File: config.mk
export PLATFORM = asap7
export DESIGN_NAME = vga_timing_generator
export DESIGN_NICKNAME = d
export VERILOG_FILES = /design/src/rtl/vga_timing_generator.sv
export SDC_FILE = /design/constraint.sdc
export NUM_CORES = 1
export LEC_CHECK = 0
export ABC_AREA = 1
export CORE_ASPECT_RATIO = 0.8
export CORE_MARGIN = 1.2
export CORE_UTILIZATION = 50
export CORNER = TC
export CTS_CLUSTER_SIZE = 20
export DETAILED_ROUTE_END_ITERATION = 10
export DONT_BUFFER_PORTS = 1
export GPL_ROUTABILITY_DRIVEN = 0
export MAX_ROUTING_LAYER = M5
export PLACE_DENSITY = 0.68
export SLEW_MARGIN = 20
export SYNTH_ARGS = -nofsm -noshare
export SYNTH_HDL_FRONTEND = slang
export SYNTH_SLANG_ARGS = --single-unit
File: constraint.sdc
# times in ps, capacitances in fF
create_clock -name clk_i -period 450 [get_ports clk_i]
set_input_delay 22.5 -clock clk_i [delete_from_list [all_inputs] [get_ports clk_i]]
set_output_delay 22.5 -clock clk_i [all_outputs]
set_load 1 [all_outputs]
File: src/rtl/vga_timing_generator.sv
// 640x480@60 raster timing: registered syncs, active-video qualifier, pixel coordinates,
// line/frame strobes and a completed-frame counter, advanced once per pixel tick.
//   state     | meaning (per axis)
//   ST_ACTIVE | count inside visible region
//   ST_FRONT  | front porch
//   ST_SYNC   | sync pulse asserted
//   ST_BACK   | back porch, leaves on count wrap to 0
module vga_timing_generator #(
  parameter int   CLK_DIV  = 1,
  parameter int   H_ACTIVE = 640,
  parameter int   H_FRONT  = 16,
  parameter int   H_SYNC   = 96,
  parameter int   H_BACK   = 48,
  parameter int   V_ACTIVE = 480,
  parameter int   V_FRONT  = 10,
  parameter int   V_SYNC   = 2,
  parameter int   V_BACK   = 33,
  parameter logic SYNC_POL = 1'b0
) (
  input  logic        clk_i,
  input  logic        rst_i,
  output logic        hsync_o,
  output logic        vsync_o,
  output logic        display_active_o,
  output logic [8:0]  row_o,
  output logic [9:0]  column_o,
  output logic        line_start_o,
  output logic        frame_start_o,
  output logic [15:0] frame_count_o
);

  localparam int H_TOTAL = H_ACTIVE + H_FRONT + H_SYNC + H_BACK;
  localparam int V_TOTAL = V_ACTIVE + V_FRONT + V_SYNC + V_BACK;
  localparam int DIV_W   = (CLK_DIV > 1) ? $clog2(CLK_DIV) : 1;

  localparam logic [DIV_W-1:0] DIV_LAST = DIV_W'(CLK_DIV - 1);
  localparam logic [9:0] H_LAST    = 10'(H_TOTAL - 1);
  localparam logic [9:0] H_B_FRONT = 10'(H_ACTIVE);
  localparam logic [9:0] H_B_SYNC  = 10'(H_ACTIVE + H_FRONT);
  localparam logic [9:0] H_B_BACK  = 10'(H_ACTIVE + H_FRONT + H_SYNC);
  localparam logic [9:0] V_LAST    = 10'(V_TOTAL - 1);
  localparam logic [9:0] V_B_FRONT = 10'(V_ACTIVE);
  localparam logic [9:0] V_B_SYNC  = 10'(V_ACTIVE + V_FRONT);
  localparam logic [9:0] V_B_BACK  = 10'(V_ACTIVE + V_FRONT + V_SYNC);

  typedef enum logic [1:0] {ST_ACTIVE, ST_FRONT, ST_SYNC, ST_BACK} axis_state_e;

  function automatic axis_state_e axis_next(axis_state_e cur, logic [9:0] cnt,
                                            logic [9:0] b_front, logic [9:0] b_sync,
                                            logic [9:0] b_back);
    axis_state_e nxt;
    nxt = cur;
    case (cur)
      ST_ACTIVE: if (cnt == b_front) nxt = ST_FRONT;
      ST_FRONT:  if (cnt == b_sync)  nxt = ST_SYNC;
      ST_SYNC:   if (cnt == b_back)  nxt = ST_BACK;
      ST_BACK:   if (cnt == '0)      nxt = ST_ACTIVE;
    endcase
    return nxt;
  endfunction

  logic [DIV_W-1:0] div_q, div_d;
  logic [9:0]       h_cnt_q, h_cnt_d, v_cnt_q, v_cnt_d;
  axis_state_e      h_st_q, h_st_d, v_st_q, v_st_d;
  logic             hsync_q, hsync_d, vsync_q, vsync_d, de_q, de_d;
  logic [8:0]       row_q, row_d;
  logic [9:0]       col_q, col_d;
  logic             ls_q, ls_d, fs_q, fs_d;
  logic [15:0]      fc_q, fc_d;
  logic             first_q, first_d;
  logic             tick, h_wrap, v_wrap;

  assign tick   = (div_q == DIV_LAST);
  assign h_wrap = (h_cnt_q == H_LAST);
  assign v_wrap = (v_cnt_q == V_LAST);

  always_comb begin
    div_d   = tick ? '0 : div_q + 1'b1;
    h_cnt_d = h_cnt_q;
    v_cnt_d = v_cnt_q;
    h_st_d  = h_st_q;
    v_st_d  = v_st_q;
    hsync_d = hsync_q;
    vsync_d = vsync_q;
    de_d    = de_q;
    row_d   = row_q;
    col_d   = col_q;
    ls_d    = 1'b0;
    fs_d    = 1'b0;
    fc_d    = fc_q;
    first_d = first_q;
    if (tick) begin
      h_cnt_d = h_wrap ? '0 : h_cnt_q + 10'd1;
      if (h_wrap) v_cnt_d = v_wrap ? '0 : v_cnt_q + 10'd1;
      h_st_d  = axis_next(h_st_q, h_cnt_d, H_B_FRONT, H_B_SYNC, H_B_BACK);
      v_st_d  = axis_next(v_st_q, v_cnt_d, V_B_FRONT, V_B_SYNC, V_B_BACK);
      hsync_d = (h_st_d == ST_SYNC) ? SYNC_POL : ~SYNC_POL;
      vsync_d = (v_st_d == ST_SYNC) ? SYNC_POL : ~SYNC_POL;
      de_d    = (h_st_d == ST_ACTIVE) && (v_st_d == ST_ACTIVE);
      col_d   = de_d ? h_cnt_d : '0;
      row_d   = de_d ? v_cnt_d[8:0] : '0;
      ls_d    = (h_cnt_d == '0);
      fs_d    = ls_d && (v_cnt_d == '0);
      // the wrap out of the reset position is not a completed frame
      if (h_wrap && v_wrap) begin
        if (!first_q) fc_d = fc_q + 16'd1;
        first_d = 1'b0;
      end
    end
  end

  always_ff @(posedge clk_i or posedge rst_i) begin
    if (rst_i) begin
      div_q   <= DIV_LAST;
      h_cnt_q <= H_LAST;
      v_cnt_q <= V_LAST;
      h_st_q  <= ST_BACK;
      v_st_q  <= ST_BACK;
      hsync_q <= ~SYNC_POL;
      vsync_q <= ~SYNC_POL;
      de_q    <= 1'b0;
      row_q   <= '0;
      col_q   <= '0;
      ls_q    <= 1'b0;
      fs_q    <= 1'b0;
      fc_q    <= '0;
      first_q <= 1'b1;
    end else begin
      div_q   <= div_d;
      h_cnt_q <= h_cnt_d;
      v_cnt_q <= v_cnt_d;
      h_st_q  <= h_st_d;
      v_st_q  <= v_st_d;
      hsync_q <= hsync_d;
      vsync_q <= vsync_d;
      de_q    <= de_d;
      row_q   <= row_d;
      col_q   <= col_d;
      ls_q    <= ls_d;
      fs_q    <= fs_d;
      fc_q    <= fc_d;
      first_q <= first_d;
    end
  end

  assign hsync_o          = hsync_q;
  assign vsync_o          = vsync_q;
  assign display_active_o = de_q;
  assign row_o            = row_q;
  assign column_o         = col_q;
  assign line_start_o     = ls_q;
  assign frame_start_o    = fs_q;
  assign frame_count_o    = fc_q;

endmodule
==> impl_metrics.csv, run 1 <==
group,metric,value,unit
drt,vias_per_cell,5.91,
sta,fin_setup_tns,0,ps
final_layout,stdcell_count,516,
sta,min_period,428,ps
sta,rsz0062_at_grt,"false",
sta,setup_violations,0,
drt,route.m3.wl,399,um
floorplan,core.rowCount,33,
synth,yosys.cell_types.count,25,
clocking,cts_buffers,9,
drt,drt-wirelength-per-cell,1.60,um
drt,wl_m2,334,um
worst_setup_path,r2r_cells,14,
worst_setup_path,reg2reg_slack,22,ps
drt,dr.pass1.iters,2,
worst_setup_path,cp-start-kind,"flip-flop",
placed_design,post-place-ws,14.3,ps
clocking,tritoncts,"done",
worst_setup_path,path_cells,"NOR2x2 > INVx1 > NOR3x1 > NAND2x2 > OAI21x1 > NAND2x1 > NOR2x1 > NAND2x1 > NOR2x1 > AND2x2 > AOI21x1 > NAND2x1 > BUFx3 > NOR3x1",
worst_setup_path,critical_path_buf_inv_count,2,
floorplan,die_w,13.9,um
synth,yosysSeqAreaShare,46.3,%
worst_setup_path,cpLargestDelayFamily,"simple AND/OR/NAND/NOR gates",
floorplan,io_pins,42,
final_layout,final_util,59.5,%
hold_path,hold_class,"input pin to asynchronous set/reset pin",
sta,worst_pin_slew,214,ps
placed_design,dp.cells,496,
synth,synth_area_per_cell,0.147,um^2
sta,fin_ws,21.9,ps
drt,dr_total_vias,3048,
clocking,clock_sinks,65,
worst_setup_path,worstSetupPathType,"flip-flop to flip-flop",
sta,slew_headroom,33.1,%
final_layout,nNetsFinal,447,
worst_setup_path,cp_data_required_time,493,ps
clocking,cts_buffer_depth,2,
final_layout,syn_to_final_growth,14.0,%
worst_setup_path,end_kind,"flip-flop",
sta,clock.fmax,2340,MHz
worst_setup_path,worst_path_max_delay_cell,"DFFASRHQNx1",
drt,ant_nets,0,
status,outcome,"complete, no violations",
global_routing,grt_max_degree,44,
clocking,htree_levels,3,
drt,wirelength,825,um
floorplan,core,102,um^2
synth,synth-seq-cells,65,
clocking,clk_pin_slew_worst_paths,20,ps
final_layout,antenna_cells,0,
worst_setup_path,r2r_end,"column_o[3]",
pwr,p_per_area,3900,mW/mm^2
drt,wl_m4,60,um
worst_setup_path,cp_common_cell,"NAND2x1",
global_routing,track_usage,8.72,%
clocking,clk_latency,62,ps
job,max-cap-violations,0,
drt,route.detailed.drc,0,
floorplan,die_h,11.6,um
final_layout,final_area,60.7,um^2
worst_setup_path,crit_path_max_fanout,11,
sta,maxSlewViolCount,0,
global_routing,grt_pass1_wl,1.39,mm
pwr,p_leak,43.0,nW
synth,synth_warnings,1,
floorplan,initial_core_util,52.2,%
placed_design,dp_hpwl,651,um
pwr,irDropWorstVdd,1.23,mV
global_routing,grt_pass1_vias,2939,
worst_setup_path,crit_arrival,471,ps
pwr,total_power,237,uW
placed_design,portBuffers,0,
drt,drtIter0Drc,49,
sta,hold_viol_final,0,
global_routing,overflow,0,
synth,syn_inst,362,
sta,fin_crit_sh,95.1,%
placed_design,place_area,58.1,um^2
worst_setup_path,r2r_start,"h_cnt_q[8]",
synth,synth_area,53.2,um^2
sta,finalClockSkew,3.96,ps
floorplan,dieArea,162,um^2
sta,worst_hold_slack,5.66,ps
final_layout,drive_gt1_share,19.8,%
worst_setup_path,slowest_delay,77,ps
clocking,root_buffer,"BUFx4",
-- report_power, final --
part	internal, mW	leakage, nW	switching, mW
Combinational	0.000485	31.0	0.00739
Sequential	0.0994	9.75	0
Clock	0.0723	2.31	0.0570
Total	0.172	43.0	0.0643
-- registers in the layout (all words and copies together) (netlist names) --
signal	cells
display_active_o	1
line_start_o	1
h_st_q	2
column_o	10
first_q	1
hsync_o	1
v_st_q	2
v_cnt_q	10
h_cnt_q	10
row_o	9
frame_count_o	16
vsync_o	1
frame_start_o	1
-- placed cells by master, fill, tap and decap left out, types with 3 or more instances in the layout --
cell type    count
XOR2x2          24
INVx2            5
NAND2x2          4
AO21x1           4
INVx1           85
NAND3x2          3
BUFx3           10
OA21x2           4
NAND2x1         37
BUFx8            3
NOR2x1          35
NOR3x1          25
AOI21x1          8
DFFASRHQNx1     65
AND2x2          12
OAI21x1         12
NOR2x2           6
BUFx4            9
TIEHIx1         65
NAND3x1         13
BUFx2            3
AND3x1           5
AND4x1           3
-- layout make-up --
| class | count | area (um^2) |
|---|---|---|
| Timing Repair Buffer | 12 | 1.09 |
| Multi-Input combinational cell | 202 | 24.3 |
| Fill cell | 550 | 41.3 |
| Tap cell | 66 | 1.92 |
| Sequential cell | 65 | 24.6 |
| Clock inverter | 1 | 0.0729 |
| Tie cell | 65 | 2.84 |
| Inverter | 90 | 4.01 |
| Clock buffer | 15 | 1.79 |
-- kinds of logic after synthesis --
family | synth area share (%)
flops | 46.3
other cells | 0.0822
buf+inv | 8.60
compound gates | 5.81
simple gates | 31.4
xor+xnor | 7.83
-- per-layer routing --
layer	share of wire (%)	GRT usage (%)	up-vias
M7	0	-	-
M6	0	-	0
M5	3.8	2.35	0
M4	7.3	2.44	38
M3	48	12.7	121
M2	40	15.4	1708
M1	-	-	1181
-- cells in the mapped netlist --
master / count / area [um^2]
AND2x2: 12 / 1.05
AND3x1: 5 / 0.437
AND4x1: 3 / 0.306
AO21x1: 4 / 0.350
AOI21x1: 8 / 0.933
BUFx6f: 4 / 0.583
DFFASRHQNx1: 65 / 24.6
INVx1: 86 / 3.76
INVx2: 4 / 0.233
NAND2x1: 37 / 3.24
NAND2x2: 4 / 0.583
NAND3x1: 15 / 2.41
NAND3x2: 1 / 0.292
NOR2x1: 36 / 3.15
NOR2x2: 5 / 0.729
NOR3x1: 25 / 4.01
OA21x2: 4 / 0.408
OAI21x1: 12 / 1.40
OR2x2: 1 / 0.0875
OR3x1: 1 / 0.0875
OR4x1: 1 / 0.102
OR5x1: 2 / 0.233
TIEHIx1: 1 / 0.0437
XNOR2x2: 2 / 0.321
XOR2x2: 24 / 3.85
-- what timing repair did --
action,4_1_cts,5_1_grt
gates resized for setup,0,3
hold buffers,1,0
setup endpoints to repair,0,19
setup buffers,0,3
hold endpoints to repair,30,0
-- worst max path at each step --
| stage | to | slack (ps) | startpoint | depth (start not counted) |
|---|---|---|---|---|
| 5_1_grt | column_o[4] | 0.9 | h_cnt_q[8] | 14 |
| 4_1_cts | column_o[4] | 11 | h_cnt_q[0] | 12 |
| 6_report | column_o[3] | 22 | h_cnt_q[8] | 14 |
| 3_3_place_gp | column_o[0] | 23 | h_cnt_q[0] | 12 |
| 3_5_place_dp | column_o[3] | 14 | h_cnt_q[0] | 12 |
| 2_1_floorplan | column_o[9] | 54 | h_cnt_q[0] | 12 |
Note: power is estimated with default switching activity, not from simulation.
==> inputs of run 2 (changes only) <==
ABC_AREA = unset   (was 1)
==> run 2 against run 1 <==
  * Sequential power is essentially flat
  * Critical endpoint is now frame_count_o[15]
  * Final cell count shrank 7.9%
  * Power shrank 6.3%
  * Synthesized cell count shrank 10%
  * Core utilization grew 1.9 points
  * Via count grew 5.5%
  * Worst hold slack lost 4.9 ps
  * Design area shrank 7.7%
  * First-iteration DRC count shrank 2.0%
  * Routed wire length grew 7.3%
  * Maximum frequency shrank 2.4%
==> impl_metrics.csv, run 2 <==
group,metric,value,unit
pwr,irDropWorstVdd,1.97,mV
synth,synth-main-ff-cell,"DFFASRHQNx1",
final_layout,syn_to_final_growth,16.0,%
worst_setup_path,r2r_start,"h_cnt_q[3]",
floorplan,die_w,13.4,um
synth,netlist_top_cells_count,"DFFASRHQNx1, INVx1, OR3x1, XNOR2x2, AND4x1",
synth,yosys.cell_types.count,31,
pwr,p_sw,78.1,uW
worst_setup_path,crit_path_max_fanout,6,
clocking,root_buffer,"BUFx4",
final_layout,drive_gt1_share,21.1,%
clocking,htree_levels,3,
hold_path,hold_class,"input pin to asynchronous set/reset pin",
drt,wl_m2,373,um
worst_setup_path,worstSetupPathType,"flip-flop to flip-flop",
clocking,cts_buffer_depth,2,
synth,yosysSeqAreaShare,51.1,%
global_routing,track_usage,9.56,%
final_layout,nNetsFinal,410,
synth,synth-seq-cells,65,
clocking,cts_setup_buffers,0,
worst_setup_path,worst_path_max_delay_cell,"OR5x2",
floorplan,core,91.3,um^2
sta,hold_viol_final,0,
synth,synth-async-reset-ratio,100,%
worst_setup_path,cp-startpoint,"h_cnt_q[3]",
global_routing,overflow,0,
drt,top_layer_used,"M5",
synth,synth_area_per_cell,0.149,um^2
floorplan,io_pins,42,
floorplan,core.rowCount,31,
drt,wl_m4,107,um
synth,synthTopCellsByArea,"DFFASRHQNx1, XNOR2x2, INVx1, OR3x1, AND4x1",
sta,worst_hold_slack,0.800,ps
final_layout,multiInputGateArea,20.1,um^2
pwr,clkPwrFrac,51.9,%
pwr,power_frac_comb,3.4,%
sta,fin_crit_sh,97.5,%
drt,wirelength,885,um
final_layout,seqCellArea,24.6,um^2
global_routing,grt_max_degree,43,
sta,setup_violations,0,
final_layout,layout_common_cells,"DFFASRHQNx1, TIEHIx1, INVx1",
drt,vias_per_cell,6.77,
clocking,tritoncts,"done",
final_layout,largest_register_ffs,16,
sta,finalClockSkew,4.98,ps
worst_setup_path,path_cells,"OR5x1 > OR5x2 > OR5x1 > OR5x1 > OR5x1 > OR3x1 > XNOR2x1",
worst_setup_path,cp_common_cell,"OR5x1",
clocking,cts_buffers,9,
placed_design,dp_hpwl,636,um
worst_setup_path,crit_arrival,484,ps
placed_design,portBuffers,0,
status,outcome,"complete, no violations",
drt,ant_nets,0,
synth,synth_area,48.3,um^2
synth,synth_warnings,1,
clocking,clk_pin_slew_worst_paths,24,ps
pwr,p_leak,42.6,nW
global_routing,grt_pass1_vias,2806,
sta,clock.fmax,2280,MHz
global_routing,grt_pass1_wl,1.43,mm
final_layout,num-fill-cells,509,
synth,yosysTopAreaCell,"DFFASRHQNx1",
sta,rsz0062_at_grt,"true",
drt,drtIter0Drc,48,
sta,min_period,439,ps
drt,dr_total_vias,3215,
worst_setup_path,slowest_delay,72,ps
synth,yosysMostFrequentCell,"DFFASRHQNx1",
drt,dr.pass1.iters,4,
clocking,clk_latency,63,ps
final_layout,antenna_cells,0,
floorplan,dieArea,150,um^2
drt,drt-wirelength-per-cell,1.86,um
pwr,total_power,222,uW
drt,route.m3.wl,379,um
sta,worst_pin_slew,213,ps
sta,slew_headroom,33.5,%
drt,route.detailed.drc,0,
floorplan,initial_core_util,52.9,%
worst_setup_path,cp-start-kind,"flip-flop",
sta,maxSlewViolCount,0,
clocking,clock_sinks,65,
pwr,swShare,35.2,%
job,max-cap-violations,0,
pwr,p_int,144,uW
pwr,pwr-share-seq,44.7,%
synth,synth_top_cell_area_share,51.1,%
pwr,p_per_area,3960,mW/mm^2
floorplan,die_h,11.2,um
worst_setup_path,end_kind,"flip-flop",
worst_setup_path,cp_data_required_time,495,ps
synth,syn_inst,324,
==> run 2: final timing paths <==
check	end	slack, ps	cells after the start
setup / recovery	frame_count_o[15]	11	7
hold / removal	frame_count_o[13]	0.8	2
setup reg to reg	frame_count_o[15]	11	7
hold reg to reg	first_q	59	1
max in group asynchronous	row_o[6]	332	3
min in group clk_i	first_q	59	1
==> run 2: worst max-delay path, delay by kind of cell (launching register included) <==
| family | cells | cell delay (ps) |
|---|---|---|
| flops | 1 | 68 |
| simple gates | 6 | 338 |
| xor+xnor | 1 | 13 |
==> run 2: kinds of logic after synthesis <==
family	after synthesis	synth area share, %
AO/OA/AOI/OAI	30	7.28
XOR/XNOR	22	7.34
buffers and inverters	76	7.89
flip-flops	65	51.1
other	1	0.0906
AND/OR/NAND/NOR	130	26.3
==> run 2: layout make-up <==
class | count | area share [%]
Sequential cell | 65 | 44.0
Timing Repair Buffer | 21 | 3.36
Multi-Input combinational cell | 184 | 36.0
Clock buffer | 9 | 1.64
Tie cell | 65 | 5.08
Clock inverter | 7 | 1.87
Inverter | 62 | 4.87
Tap cell | 62 | 3.23
==> run 2: metal layers <==
metal | global-route usage [%] | vias up
M1 | - | 1191
M2 | 18.9 | 1765
M3 | 12.5 | 229
M4 | 3.06 | 30
M5 | 1.94 | 0
M6 | - | 0
M7 | - | -
==> run 2: what timing repair did <==
item / CTS / global route
endpoints found under the hold margin: 24 / 0
pin swaps: 1 / 3
gates cloned: 1 / 1
resized for setup: 0 / 2
hold buffers: 1 / 0
endpoints found under the setup margin: 13 / 21
==> run 2: metrics by stage <==
stage	std cells	utilization, %	area (um^2)	setup TNS, ps	setup slack [ps]
floorplan	388	-	51.1	-48.0	-19.9
global placement	456	58.7	53.6	0	5.44
detailed placement	456	58.7	53.6	-4.27	-1.85
CTS	474	61.2	55.9	0	3.15
global route	475	61.3	56.0	0	0.165
finish	475	61.3	56.0	0	11.2
==> run 2: power by group through the flow <==
stage	Sequential (mW)	Combinational (mW)	Clock, mW
6_report	0.0991	0.00756	0.115
5_1_grt	0.0991	0.00849	0.123
4_1_cts	0.0991	0.00752	0.117
3_5_place_dp	0.102	0.00732	0
3_3_place_gp	0.102	0.00728	0
2_1_floorplan	0.102	0.00649	0
==> inputs of run 3 (changes only) <==
CORE_ASPECT_RATIO = 1.4   (was 0.8)
RECOVER_POWER = 100   (was unset)
==> run 3 against run 2 <==
  * Worst hold slack better by 14 ps
  * Maximum frequency up 0.68%
  * Design area is 0.23% higher
  * Flip-flop and latch count is the same
  * Critical path type unchanged
  * Largest power group unchanged
==> impl_metrics.csv, run 3 (synthesis gave the netlist of run 2 again) <==
group,metric,value,unit
final_layout,multiInputGateArea,20.0,um^2
final_layout,num-fill-cells,508,
sta,slew_headroom,63.8,%
worst_setup_path,cp_common_cell,"OR5x1",
sta,setup_violations,0,
worst_setup_path,path_cells,"OR5x1 > OR5x1 > BUFx6f > OR4x1 > AND2x4 > NAND2x1 > OR3x2 > AND4x1",
global_routing,track_usage,9.69,%
final_layout,seqCellArea,24.6,um^2
pwr,p_per_area,4130,mW/mm^2
drt,ant_nets,0,
sta,min_period,436,ps
final_layout,syn_to_final_growth,16.3,%
clocking,cts_resized,0,
worst_setup_path,end_kind,"flip-flop",
worst_setup_path,cp-start-kind,"flip-flop",
worst_setup_path,worstSetupPathType,"flip-flop to flip-flop",
pwr,p_leak,41.7,nW
sta,maxSlewViolCount,0,
clocking,clk_latency,63,ps
floorplan,core,93.1,um^2
drt,route.detailed.drc,0,
placed_design,place_area,53.8,um^2
drt,route.m3.wl,518,um
sta,finalClockSkew,4.43,ps
pwr,pwr-share-seq,42.8,%
final_layout,final_area,56.1,um^2
pwr,irDropWorstVdd,2.12,mV
clocking,htree_levels,3,
sta,worst_hold_slack,15.1,ps
sta,hold_viol_final,0,
drt,dr_total_vias,3168,
floorplan,core.rowCount,42,
sta,fin_crit_sh,96.9,%
floorplan,io_pins,42,
clocking,clk_pin_slew_worst_paths,23,ps
placed_design,portBuffers,0,
floorplan,die_h,14.0,um
drt,vias_per_cell,6.39,
worst_setup_path,crit_arrival,480,ps
drt,drtIter0Drc,42,
pwr,p_int,162,uW
drt,wirelength,912,um
pwr,swShare,30.1,%
floorplan,initial_core_util,51.8,%
clocking,clock_sinks,65,
clocking,cts_setup_buffers,0,
worst_setup_path,worst_path_max_delay_cell,"DFFASRHQNx1",
final_layout,layout_common_cells,"DFFASRHQNx1, TIEHIx1, INVx1",
drt,wl_m2,291,um
pwr,clkPwrFrac,53.6,%
worst_setup_path,cp_data_required_time,495,ps
floorplan,die_w,10.7,um
worst_setup_path,slowest_delay,69,ps
final_layout,drive_gt1_share,20.4,%
global_routing,grt_max_degree,51,
final_layout,final_util,60.3,%
drt,drt-wirelength-per-cell,1.84,um
pwr,power_frac_comb,3.6,%
clocking,cts_buffer_depth,2,
final_layout,antenna_cells,0,
global_routing,grt_pass1_vias,2888,
drt,wl_m4,68,um
pwr,p_sw,69.7,uW
job,max-cap-violations,0,
clocking,root_buffer,"BUFx4",
pwr,total_power,232,uW
status,outcome,"complete, no violations",
final_layout,largest_register_ffs,16,
sta,rsz0062_at_grt,"false",
global_routing,overflow,0,
hold_path,hold_class,"input pin to asynchronous set/reset pin",
sta,clock.fmax,2290,MHz
clocking,cts_buffers,9,
sta,worst_pin_slew,116,ps
clocking,tritoncts,"done",
drt,dr.pass1.iters,4,
final_layout,nNetsFinal,409,
placed_design,dp_hpwl,684,um
worst_setup_path,crit_path_max_fanout,18,
global_routing,grt_pass1_wl,1.39,mm
floorplan,dieArea,150,um^2
run 3: cell count changes in the layout (fill, tap and decap cells not counted), sizes merged:
cell,before,now
OR3,25,24
CKINVDC,2,0
INV,67,65
BUF,30,34
run 3: repair_timing:
action	4_1_cts	5_1_grt
hold endpoints to repair	18	15
setup endpoints to repair	0	14
hold buffers	1	3
run 3: metal layers:
layer  share of wire, %  track usage (%)  up-vias
M7                    0                -        -
M6                    0                -        0
M5                  3.6             2.70        0
M4                  7.5             2.32       39
M3                   57             16.9      149
M2                   32             14.0     1794
M1                    -                -     1186
run 3: critical path: cells and delay by family (launching register included):
kind,cells,cell delay (ps)
and+or+nand+nor,7,307
DFF,1,69
buffers and inverters,1,34
run 3: power by group through the flow:
stage | clock network, mW | logic [mW] | registers, mW
2_1_floorplan | 0 | 0.00649 | 0.102
3_3_place_gp | 0 | 0.00725 | 0.102
3_5_place_dp | 0 | 0.00729 | 0.102
4_1_cts | 0.126 | 0.00746 | 0.0993
5_1_grt | 0.131 | 0.00897 | 0.0992
6_report | 0.124 | 0.00825 | 0.0993
run 3: worst paths after layout:
| kind | start | endpoint | slack [ps] | cells after the start |
|---|---|---|---|---|
| worst max-delay path | h_cnt_q[3] | row_o[2] | 14 | 8 |
| min in group clk_i | first_q | first_q | 61 | 1 |
| worst max register to register | h_cnt_q[3] | row_o[2] | 14 | 8 |
| worst min register to register | first_q | first_q | 61 | 1 |
| worst min-delay path | rst_i | display_active_o | 15 | 5 |
| max in group asynchronous | rst_i | column_o[8] | 242 | 7 |
run 3: final cells by class:
cell class	count	share of cell area [%]
clock inverters	3	0.468
clock buffers	13	2.62
inverters	62	4.83
multi-input cells	183	35.7
repair buffers	21	3.09
tie cells	65	5.06
well taps	84	4.36
flip-flops and latches	65	43.9
run 3: metrics by stage:
step / worst slack [ps] / cells / TNS (ps)
finish: 14.1 / 496 / 0
global route: 6.09 / 496 / 0
CTS: 11.7 / 490 / 0
detailed placement: 11.3 / 473 / 0
global placement: 19.5 / 473 / 0
floorplan: -19.9 / 388 / -48.0
